--- config.mk ---
export PLATFORM = ihp-sg13g2
export DESIGN_NAME = boa_gpio_seq_flat
export DESIGN_NICKNAME = d
export VERILOG_FILES = /design/src/rtl/boa_gpio_seq_pkg.sv /design/src/rtl/boa_gpio_seq_if.sv /design/src/rtl/boa_gpio_seq_timer.sv /design/src/rtl/boa_gpio_seq.sv /design/src/flat_wrapper.sv
export SDC_FILE = /design/constraint.sdc
export NUM_CORES = 2
export LEC_CHECK = 0
export ABC_AREA = 1
export ABC_CLOCK_PERIOD_IN_PS = 3710
export BUFFER_PORTS_ARGS = -buffer_cell sg13g2_buf_2
export CAP_MARGIN = 20
export CORE_MARGIN = 20
export CORE_UTILIZATION = 60
export DETAILED_ROUTE_END_ITERATION = 6
export PLACE_DENSITY = 0.83
export SYNTH_ARGS = -nofsm -noshare
export SYNTH_HDL_FRONTEND = slang
export SYNTH_SLANG_ARGS = --single-unit
--- constraint.sdc ---
create_clock -name clk -period 3.71 [get_ports clk]
set_clock_uncertainty 0.05 [all_clocks]
set_input_delay 0.1855 -clock clk [delete_from_list [all_inputs] [get_ports clk]]
set_output_delay 0.1855 -clock clk [all_outputs]
set_load 0.01 [all_outputs]
--- src/rtl/boa_gpio_seq_pkg.sv ---
// Shared definitions for the boa_gpio_seq waveform sequencer: register map, CTRL bits, FSM states, step layout.
package boa_gpio_seq_pkg;

    localparam logic [8:0] ctrl_off      = 9'h000;
    localparam logic [8:0] status_off    = 9'h004;
    localparam logic [8:0] cfg_off       = 9'h008;
    localparam logic [8:0] prescale_off  = 9'h00C;
    localparam logic [8:0] step_base_off = 9'h100;

    localparam int ctrl_start_bit = 0;
    localparam int ctrl_busy_bit  = 0;
    localparam int ctrl_stop_bit  = 1;
    localparam int ctrl_arm_bit   = 2;
    localparam int ctrl_done_bit  = 8;

    typedef enum logic {IDLE, RUN} state_t;

    typedef struct packed {
        logic [15:0] dur;
        logic [7:0]  oe;
        logic [7:0]  value;
    } step_t;

endpackage

--- src/rtl/boa_gpio_seq_if.sv ---
// Peripheral bus: word address, 4-bit byte-enable write strobe, registered read data, ready always high.
interface boa_mem_bus;

    logic        valid;
    logic        ready;
    logic [31:0] addr;
    logic [31:0] wdata;
    logic [3:0]  we;
    logic [31:0] rdata;

    modport master (output valid, addr, wdata, we, input ready, rdata);
    modport MEM    (input valid, addr, wdata, we, output ready, rdata);

endinterface

--- src/rtl/boa_gpio_seq_timer.sv ---
// Step timebase: prescaler counting 0..p, duration counter stepping on each prescaler wrap.
// step_end is high during the final cycle of a step, i.e. (d+1)*(p+1) cycles after clear.
module boa_gpio_seq_timer (
    input  logic        clk,
    input  logic        rst,
    input  logic        en,
    input  logic        clear,
    input  logic [15:0] p,
    input  logic [15:0] d,
    output logic        step_end
);

    logic [15:0] pre_cnt;
    logic [15:0] dur_cnt;

    assign step_end = en && (pre_cnt == p) && (dur_cnt == d);

    always_ff @(posedge clk) begin
        // NOTE: non-blocking assignments keep every flop sampling pre-edge values, so counter order is irrelevant.
        if (rst) begin
            pre_cnt <= '0;
            dur_cnt <= '0;
        end else if (clear || step_end) begin
            pre_cnt <= '0;
            dur_cnt <= '0;
        end else if (en) begin
            if (pre_cnt == p) begin
                pre_cnt <= '0;
                dur_cnt <= dur_cnt + 16'd1;
            end else begin
                pre_cnt <= pre_cnt + 16'd1;
            end
        end
    end

endmodule

--- src/rtl/boa_gpio_seq.sv ---
// boa_gpio_seq: bus-programmable GPIO waveform sequencer driving the GPIO matrix ext/ext_oe inputs.
// Optional macro BOA_GPIO_SEQ_TRIG_EN adds a synchronised `trig` input and a CTRL ARM bit.
module boa_gpio_seq
    import boa_gpio_seq_pkg::*;
#(
    parameter logic [31:0] addr  = 32'h8000_0100,
    parameter int unsigned chans = 8,
    parameter int unsigned steps = 16
) (
    input  logic             clk,
    input  logic             rst,
`ifdef BOA_GPIO_SEQ_TRIG_EN
    input  logic             trig,
`endif
    boa_mem_bus.MEM          bus,
    output logic [chans-1:0] seq_out,
    output logic [chans-1:0] seq_oe,
    output logic             irq
);

    localparam int unsigned idx_w     = $clog2(steps);
    localparam logic [31:0] base_word = addr >> 2;
    localparam logic [5:0]  max_idx   = 6'(steps - 1);

    state_t      state, state_next;
    step_t       step_tbl [steps];
    step_t       cur;
    logic [5:0]  idx, load_idx, cfg_last, eff_last;
    logic [15:0] loops, loops_next, cfg_loops, prescale;
    logic        done, load, finish, step_end, arm, trig_start;

    logic [31:0] word_off, read_val;
    logic [8:0]  byte_off;
    logic        hit, wr, rd, step_ok, ctrl_wr, start_cmd, stop_cmd;

    // The 512-byte window need not be size-aligned, so decode by offset from the base.
    assign word_off  = bus.addr - base_word;
    assign byte_off  = {word_off[6:0], 2'b00};
    assign hit       = bus.valid && (word_off[31:7] == '0);
    assign wr        = hit && (bus.we == 4'hF);
    assign rd        = hit && (bus.we == 4'h0);
    assign step_ok   = (byte_off >= step_base_off) && (32'(byte_off[7:2]) < steps);
    assign ctrl_wr   = wr && (byte_off == ctrl_off);
    assign stop_cmd  = ctrl_wr && bus.wdata[ctrl_stop_bit];
    assign start_cmd = (ctrl_wr && bus.wdata[ctrl_start_bit]) || trig_start;
    assign eff_last  = (cfg_last > max_idx) ? max_idx : cfg_last;

    assign bus.ready = 1'b1;
    assign seq_out   = cur.value[chans-1:0];
    assign seq_oe    = cur.oe[chans-1:0];

    boa_gpio_seq_timer u_timer (
        .clk      (clk),
        .rst      (rst),
        .en       (state == RUN),
        .clear    (load),
        .p        (prescale),
        .d        (cur.dur),
        .step_end (step_end)
    );

    always_ff @(posedge clk) begin
        if (rst) state <= IDLE;
        else     state <= state_next;
    end

    always_comb begin
        // NOTE: every output of this block gets a default first, so no path can infer a latch.
        state_next = state;
        load       = 1'b0;
        load_idx   = idx;
        loops_next = loops;
        finish     = 1'b0;
        if (stop_cmd) begin
            state_next = IDLE;
        end else if (start_cmd) begin
            state_next = RUN;
            load       = 1'b1;
            load_idx   = '0;
            loops_next = cfg_loops;
        end else if (state == RUN && step_end) begin
            if (idx != eff_last) begin
                load     = 1'b1;
                load_idx = idx + 6'd1;
            end else if (loops != '0 || cfg_loops == 16'hFFFF) begin
                load     = 1'b1;
                load_idx = '0;
                if (cfg_loops != 16'hFFFF) loops_next = loops - 16'd1;
            end else begin
                state_next = IDLE;
                finish     = 1'b1;
            end
        end
    end

    always_comb begin
        read_val = '0;
        if (byte_off >= step_base_off) begin
            if (step_ok) read_val = step_tbl[byte_off[idx_w+1:2]];
        end else begin
            case (byte_off)
                ctrl_off: begin
                    read_val[ctrl_busy_bit] = (state == RUN);
                    read_val[ctrl_arm_bit]  = arm;
                    read_val[ctrl_done_bit] = done;
                end
                status_off:   read_val = {loops, 10'd0, idx};
                cfg_off:      read_val = {cfg_loops, 10'd0, cfg_last};
                prescale_off: read_val = {16'd0, prescale};
                default:      read_val = '0;
            endcase
        end
    end

    always_ff @(posedge clk) begin
        if (rst) begin
            // NOTE: the step table is flop-based and cleared on reset so a fresh table reads back as zero.
            step_tbl  <= '{default: '0};
            cur       <= '0;
            idx       <= '0;
            loops     <= '0;
            cfg_last  <= '0;
            cfg_loops <= '0;
            prescale  <= '0;
            done      <= 1'b0;
            irq       <= 1'b0;
            bus.rdata <= '0;
        end else begin
            if (load) begin
                idx <= load_idx;
                cur <= step_tbl[load_idx[idx_w-1:0]];
            end
            loops <= loops_next;
            irq   <= finish;
            if (finish)                                      done <= 1'b1;
            else if (ctrl_wr && bus.wdata[ctrl_done_bit])    done <= 1'b0;
            if (wr && byte_off == cfg_off) begin
                cfg_last  <= bus.wdata[5:0];
                cfg_loops <= bus.wdata[31:16];
            end
            if (wr && byte_off == prescale_off) prescale <= bus.wdata[15:0];
            if (wr && step_ok) step_tbl[byte_off[idx_w+1:2]] <= bus.wdata;
            bus.rdata <= rd ? read_val : '0;
        end
    end

`ifdef BOA_GPIO_SEQ_TRIG_EN
    // trig_sync[1:0] synchronise the pin; trig_sync[2] holds the previous level for edge detection.
    logic [2:0] trig_sync;

    always_ff @(posedge clk) begin
        if (rst) begin
            trig_sync <= '0;
            arm       <= 1'b0;
        end else begin
            trig_sync <= {trig_sync[1:0], trig};
            if (ctrl_wr)         arm <= bus.wdata[ctrl_arm_bit];
            else if (trig_start) arm <= 1'b0;
        end
    end

    assign trig_start = arm && trig_sync[1] && !trig_sync[2] && (state == IDLE);
`else
    assign arm        = 1'b0;
    assign trig_start = 1'b0;
`endif

endmodule

--- src/flat_wrapper.sv ---
// flat-port wrapper written by rule: the top's interface ports become plain ports
module boa_gpio_seq_flat import boa_gpio_seq_pkg::*;
#(
    parameter logic [31:0] addr  = 32'h8000_0100,
    parameter int unsigned chans = 8,
    parameter int unsigned steps = 16
)
  (clk, rst, seq_out, seq_oe, irq, bus_valid, bus_addr, bus_wdata, bus_we, bus_ready, bus_rdata);
  boa_mem_bus bus_i ();
  input  logic clk;
  input  logic rst;
  output logic [chans-1:0] seq_out;
  output logic [chans-1:0] seq_oe;
  output logic irq;
  input wire logic [$bits(bus_i.valid)-1:0] bus_valid;
  input wire logic [$bits(bus_i.addr)-1:0] bus_addr;
  input wire logic [$bits(bus_i.wdata)-1:0] bus_wdata;
  input wire logic [$bits(bus_i.we)-1:0] bus_we;
  output wire logic [$bits(bus_i.ready)-1:0] bus_ready;
  output wire logic [$bits(bus_i.rdata)-1:0] bus_rdata;
  assign bus_i.valid = bus_valid;
  assign bus_i.addr = bus_addr;
  assign bus_i.wdata = bus_wdata;
  assign bus_i.we = bus_we;
  assign bus_ready = bus_i.ready;
  assign bus_rdata = bus_i.rdata;
  boa_gpio_seq #(.addr(addr), .chans(chans), .steps(steps)) u_core (.clk(clk), .rst(rst), .bus(bus_i), .seq_out(seq_out), .seq_oe(seq_oe), .irq(irq));
endmodule
# [Word level (Yosys, flattened, before mapping)]
# Index checks and enable logic that the tools add are counted.
[classes] mux=45 n_eq_ne=11 n_div=0 shift=0 n_addsub=5 multipliers=0 n_bitwise=4 n_reduce_logical=33 magnitude_cmp=6
[ops] operator="512-bit bitwise mux" count=1
[ops] operator="32-bit binary-select mux with 4-bit select" count=2
[ops] operator="32-bit two-way mux" count=7
[ops] operator="32-bit demux with 4-bit select" count=1
[ops] operator="16-bit two-way mux" count=6
[ops] operator="23-bit case mux with 3 select lines" count=1
[ops] operator="16-bit by 1-bit adder with 16-bit output (second input constant)" count=2
[ops] operator="16-bit equality test" count=2
[ops] operator="32-bit by 30-bit subtractor with 32-bit output (second input constant)" count=1
[ops] operator="6-bit two-way mux" count=5
[ops] operator="25-bit logical NOT" count=1
[ops] operator="16-bit equality test (second input constant)" count=1
[ops] operator="1-bit two-way mux" count=16
[ops] operator="16-bit != test (second input constant)" count=1
[ops] operator="16-bit nonzero test" count=1
[ops] operator="16-bit by 1-bit subtractor with 16-bit output (second input constant)" count=1
[ops] operator="1-bit logical AND" count=15
[ops] operator="5-bit case mux with 3 select lines" count=1
[ops] operator="7-bit by 2-bit equality test with 1-bit output (second input constant)" count=2
[ops] operator="5-bit >= comparator (second input constant)" count=2
[ops] operator="4-bit inverter with 5-bit output" count=2
[ops] operator="9-bit >= comparator (second input constant)" count=1
[ops] operator="9-bit logical NOT" count=1
[ops] operator="2-bit nonzero test" count=4
[ops] operator="other kinds (21)" count=27
[totals] ramBits=0 in_bits=71 out_inout_bits=50 latch_bits=0 word_cells=167 ff_bits=671 memories=0 mem_bits_ro=0

# [Depth between registers and ports, before layout]
[depth] depth_word=12 mapped_depth=30 mapped_depth_nobuf=23

# [By module]
# From an unflattened synthesis, not the netlist that was laid out.
[hier_totals] hier_cells=4992 area_unflattened_um2=70008.9
[modules_own_cells] mod="boa_gpio_seq" seq_area_each_um2=31303.8 area_each_um2=66271.3 cells_per_inst=4713 n_inst=1
[modules_own_cells] mod="boa_gpio_seq_timer" seq_area_each_um2=1567.6 area_each_um2=3737.5 cells_per_inst=279 n_inst=1

# [Worst setup path after synthesis]
# No wires, ideal clock.
[synth_timing] path_type="reg-to-reg" startpoint="register u_core.loops[0]" endpoint="register u_core.cur[28] in the netlist's numbering" synth_period_minus_slack_ps=2460 setup_time_ps=118 stages_incl_launch_ff=30 n_path_buf=9 required_ps=3542 setup_slack_ps=1250 arrival_ps=2292 path_cell_list="dfrbpq_1 > buf_8 > nor2_2 > nand3_1 > buf_4 > nor3_2 > nand3_1 > buf_4 > nor3_2 > nand3_1 > nor3_2 > nand3_1 > nand2_2 > nand2_2 > nand2_2 > buf_8 > nand2_2 > buf_4 > nand2_2 > buf_8 > inv_4 > buf_16 > buf_16 > buf_16 > nand2_1 > nand3_1 > nand3_1 > nand3_1 > nor2b_2 > nor2b_2"
[synth_via] elab_chain_cells=11 elab_cells_between_ends=16 classes_between="13 x mux; 1 x bitwise; 2 x reduce/logical"
[synth_lines] item="start: declaration" line_no="boa_gpio_seq.sv:29" text="logic [15:0] loops, loops_next, cfg_loops, prescale;"
[synth_lines] item="start signal: assignment" line_no="boa_gpio_seq.sv:133" text="loops <= loops_next;"
[synth_lines] item="16-bit nonzero test *" line_no="boa_gpio_seq.sv:85" text="end else if (loops != '0 || cfg_loops == 16'hFFFF) begin"
[synth_lines] item="1-bit logical OR *" line_no="boa_gpio_seq.sv:85"
[synth_lines] item="6-bit two-way mux" line_no="boa_gpio_seq.sv:85"
[synth_lines] item="6-bit two-way mux" line_no="boa_gpio_seq.sv:82" text="if (idx != eff_last) begin"
[synth_lines] item="6-bit two-way mux" line_no="boa_gpio_seq.sv:81" text="end else if (state == RUN && step_end) begin"
[synth_lines] item="6-bit two-way mux" line_no="boa_gpio_seq.sv:76" text="end else if (start_cmd) begin"
[synth_lines] item="4-bit two-way mux" line_no="boa_gpio_seq.sv:74" text="if (stop_cmd) begin"
[synth_lines] item="4-bit inverter with 5-bit output (implied by the code)" line_no="boa_gpio_seq.sv:131" text="cur <= step_tbl[load_idx[idx_w-1:0]];"
[synth_lines] item="32-bit binary-select mux with 4-bit select" line_no="boa_gpio_seq.sv:131"
[synth_lines] item="32-bit two-way mux (implied by the code) (2 in series)" line_no="boa_gpio_seq.sv:131"
[synth_lines] item="end signal: assignment" line_no="boa_gpio_seq.sv:131"
[synth_lines] item="end: declaration" line_no="boa_gpio_seq.sv:27" text="step_t cur;"
# Every way passes the cells marked *; elsewhere a longest branch is shown, timed or not. The select of a mux whose other input is x is not followed.
# A chain may end at the register's enable or synchronous reset.

# [Worst setup path after layout]
[layout_timing] startpoint="register u_core.u_timer.pre_cnt[9]" endpoint="register u_core.cur[20] in the netlist's numbering"
[layout_via] elab_chain_cells=11 elab_cells_between_ends=14 classes_between="1 x eq/ne; 9 x mux; 1 x bitwise; 3 x reduce/logical"
[layout_lines] item="start: declaration" line_no="boa_gpio_seq_timer.sv:13" text="logic [15:0] pre_cnt;"
[layout_lines] item="start signal: assignment" line_no="boa_gpio_seq_timer.sv:31" text="pre_cnt <= pre_cnt + 16'd1;"
[layout_lines] item="16-bit equality test *" line_no="boa_gpio_seq_timer.sv:16" text="assign step_end = en && (pre_cnt == p) && (dur_cnt == d);"
[layout_lines] item="1-bit logical AND * (2 in series)" line_no="boa_gpio_seq_timer.sv:16"
[layout_lines] item="1-bit logical AND *" line_no="boa_gpio_seq.sv:81"
[layout_lines] item="6-bit two-way mux" line_no="boa_gpio_seq.sv:81"
[layout_lines] item="6-bit two-way mux" line_no="boa_gpio_seq.sv:76"
[layout_lines] item="4-bit two-way mux" line_no="boa_gpio_seq.sv:74"
[layout_lines] item="4-bit inverter with 5-bit output (implied by the code)" line_no="boa_gpio_seq.sv:131"
[layout_lines] item="32-bit binary-select mux with 4-bit select" line_no="boa_gpio_seq.sv:131"
[layout_lines] item="32-bit two-way mux (implied by the code) (2 in series)" line_no="boa_gpio_seq.sv:131"
# Marked as above.

==> key figures <==
CTS
  – Clock transition at the registers of the reported paths: 0.03 ns
  – Clock latency on the worst-skew pair: 0.35 ns
  – Post-CTS setup buffers: 0
  – TritonCTS Buffers: 101
  – Buffer levels on the longest clock path: 3
  – CTS tree: built
  – CTS sink cnt: 671
  – CTS root buffer: sg13g2_buf_16
  – Number of H-tree branching levels: 4

GRT
  – Initial antenna violation count: 0
  – First-pass GRT wire length: 279000 um
  – Global routing's busiest layer: Metal2
  – Metal2 global-route usage: 37.4%
  – Pin count of the biggest net entering global routing: 17
  – Number of global-route vias before repair: 37400
  – Combined global-route utilization of all metal layers: 16.2%
  – Metal3 usage in global routing: 26.2%
  – Metal4 GRT Util: 2.02%
  – Global-route congestion overflow total: 0

STA
  – Final Max Slew Viols: 0
  – Fmax: 286 MHz
  – Rel. slew slack: 73.0%
  – Tightest Pin Transition: 0.677 ns
  – Post-route fraction of the period consumed by the critical path: 94.1%
  – Number of endpoints with negative hold slack in the final report: 0
  – Setup repair after global routing missed its margin: false
  – Setup slack of the critical path after layout: 0.218 ns
  – Setup-violating endpoint count in the final report: 0
  – Pins over their fanout limit: 1
  – Final min period: 3.49 ns
  – Final setup TNS: 0 ns

Cells and area
  – Final net count: 6081
  – Ratio of cells with drive above 1 in the final layout: 5.36%
  – Number of standard cells in the layout, taps in and fillers out: 6021
  – Diodes inserted: 0
  – Area delta synth->final: 15.3%
  – Area of all placed cells without fillers: 81100 sq um

Synth
  – Summed instance area of the synthesized netlist: 70400 sq um
  – Area fraction of the dominant cell type after synthesis: 46.7%
  – Number of register bits inferred by synthesis: 671
  – Yosys synthesis warning count: 1
  – Top FF cell, synth: sg13g2_dfrbpq_1
  – Top post-synthesis cells by area: sg13g2_dfrbpq_1 47%, sg13g2_a21oi_1 11%, sg13g2_o21ai_1 7.8%
  – Biggest area consumer among synthesized cells: sg13g2_dfrbpq_1
  – Share of the yosys chip area belonging to registers: 46.7%
  – Library cell with the highest instance count after synthesis: sg13g2_a21oi_1
  – Most frequent cells after synthesis: 849 x sg13g2_a21oi_1, 671 x sg13g2_dfrbpq_1, 657 x sg13g2_inv_1, 605 x sg13g2_o21ai_1, 545 x sg13g2_nand3_1
  – Gate Count Post-Synth: 5012
  – Number of library cell types mapped by synthesis: 35
  – Mean post-synth cell area: 14.0 sq um

Placement
  – Placer's final routability congestion estimate: 0.597
  – Pre-CTS setup slack: 0.228 ns
  – Detailed Place HPWL: 145000 um
  – Instance count after placement with tap cells included: 5900
  – Port-buffer cells: 119
  – Cell Area, Placed: 75900 sq um

Floorplanning
  – Count of standard-cell rows: 89
  – Chip Height: 382 um
  – CORE AREA: 115000 sq um
  – Horizontal die dimension: 382 um
  – N_taps: 0
  – Ports: 121
  – Die area: 146000 sq um
  – Effective utilization at floorplan: 61.1%

Min path
  – Type of the worst min-delay path: in2reg

Pwr
  – Worst IR drop on VDD: 13600 uV
  – Total power draw: 0.0170 W
  – Power density over the cells: 209 nW/um^2
  – Leakage power total: 2580 nW

Drt
  – WL/cell: 31.2 um
  – DRC Markers: 0
  – Starting DRC count in detailed routing: 3547
  – Count of nets left with antenna violations after detail routing: 0
  – DRT Wirelength: 188000 um
  – Vias per inst: 6.66
  – Number of vias in the routed layout: 40100
  – First-pass iteration count of the detailed router: 5

Setup path
  – Worst Setup Path Type: reg2reg
  – Kind of start point of the critical path: register
  – Maximum fanout count along the critical path: 8
  – Crit path arrival time: 3.67 ns
  – Sort of element at the end of the critical path: register
  – Endpoint required time on the critical path: 3.88 ns

Run status
  – Failing checks: fanout limit
  – Run status: finished, violations left

Run
  – MaxCap Viol Count: 0
==> path summary, 6_finish.rpt <==
check | start | end | cells past startpoint | slack (ns)
setup / recovery | u_core.u_timer.pre_cnt[9]$_SDFFE_PP0P_ | u_core.cur[20]$_SDFFE_PP0P_ | 25 | 0.22
hold / removal | bus_wdata[17] | u_core.step_tbl[369]$_SDFFE_PP0P_ | 3 | 0.06
setup reg to reg | u_core.u_timer.pre_cnt[9]$_SDFFE_PP0P_ | u_core.cur[20]$_SDFFE_PP0P_ | 25 | 0.22
hold reg to reg | u_core.step_tbl[169]$_SDFFE_PP0P_ | u_core.step_tbl[169]$_SDFFE_PP0P_ | 2 | 0.25
==> flip-flops by register name, summed over array words and instances (netlist names), 16 cells and up <==
name                    count
u_core.bus.rdata           32
u_core.cfg_loops           16
u_core.cur                 16
u_core.loops               16
u_core.prescale            16
u_core.step_tbl           512
u_core.u_timer.dur_cnt     16
u_core.u_timer.pre_cnt     16
==> cells in the final DEF, fill, tap and decap left out, types with 4 or more instances in the layout <==
master / n
sg13g2_a21oi_1: 849
sg13g2_a221oi_1: 7
sg13g2_a22oi_1: 287
sg13g2_and2_1: 7
sg13g2_and4_1: 4
sg13g2_buf_1: 620
sg13g2_buf_16: 113
sg13g2_buf_2: 146
sg13g2_dfrbpq_1: 671
sg13g2_dlygate4sd3_1: 7
sg13g2_inv_1: 658
sg13g2_nand2_1: 429
sg13g2_nand2_2: 15
sg13g2_nand2b_1: 58
sg13g2_nand3_1: 545
sg13g2_nand4_1: 17
sg13g2_nor2_1: 82
sg13g2_nor2b_1: 40
sg13g2_nor2b_2: 37
sg13g2_nor3_1: 36
sg13g2_nor4_1: 46
sg13g2_o21ai_1: 605
sg13g2_or3_1: 12
sg13g2_tiehi: 672
sg13g2_xnor2_1: 27
sg13g2_xor2_1: 13
==> layer usage <==
metal | wire [um] | share of wire, %
Metal5 | 2080 | 1.1
Metal4 | 20700 | 11
Metal3 | 84100 | 45
Metal2 | 81000 | 43
==> critical path: stages, from the launching register on <==
cell	delay [ns]
sg13g2_dfrbpq_1	0.22
sg13g2_xnor2_1	0.15
sg13g2_nand3_1	0.10
sg13g2_nor2_1	0.08
sg13g2_nand4_1	0.11
sg13g2_nor2_1	0.12
sg13g2_nand2_2	0.16
sg13g2_inv_1	0.20
sg13g2_nand2_2	0.09
sg13g2_inv_1	0.13
sg13g2_nand2_2	0.08
sg13g2_nand2_2	0.04
sg13g2_nand2_2	0.16
sg13g2_nand2_2	0.13
sg13g2_nand2_2	0.21
sg13g2_inv_4	0.11
sg13g2_buf_1	0.20
sg13g2_buf_1	0.18
sg13g2_buf_1	0.24
sg13g2_nand2b_1	0.11
sg13g2_nand2_1	0.05
sg13g2_nand3_1	0.08
sg13g2_nand3_1	0.06
sg13g2_nand2_1	0.06
sg13g2_nor2b_1	0.18
sg13g2_nor2b_2	0.05
==> cell type report <==
cell class | count | area [sq um]
Clock buffer | 113 | 5130
Clock inverter | 1 | 5.44
Fill cell | 5439 | 34000
Inverter | 660 | 3600
Multi-Input combinational cell | 3127 | 28600
Sequential cell | 671 | 32900
Tie cell | 672 | 4880
Timing Repair Buffer | 777 | 6010
==> logic make-up after synthesis <==
| logic type | count (synthesis) | share of synthesized area, % |
|---|---|---|
| AO/OA/AOI/OAI | 1751 | 23.4 |
| AND/OR/NAND/NOR | 1336 | 16.5 |
| buffers and inverters | 1213 | 12.6 |
| flip-flops | 671 | 46.7 |
| XOR/XNOR | 40 | 0.825 |
| other | 1 | 0.0103 |
==> metrics by stage <==
stage / hold WS (ns) / util (%)
after floorplan: 0.226 / -
after global placement: 0.240 / 65.9
after detailed placement: 0.244 / 65.9
after CTS: 0.000310 / 70.4
after global routing: 0.0135 / 70.4
final: 0.0558 / 70.4
==> power breakdown <==
part / internal (W) / switching, W
Sequential: 0.00980 / 0.0000000000000570
Combinational: 0.0000939 / 0.000412
Clock: 0.00442 / 0.00226
==> timing repair <==
| item | in CTS | in global routing |
|---|---|---|
| gates resized for setup | 0 | 2 |
| setup endpoints to repair | 0 | 5 |
| hold buffers | 6 | 1 |
| hold endpoints to repair | 13 | 1 |
Note: power is estimated with default switching activity, not from simulation.
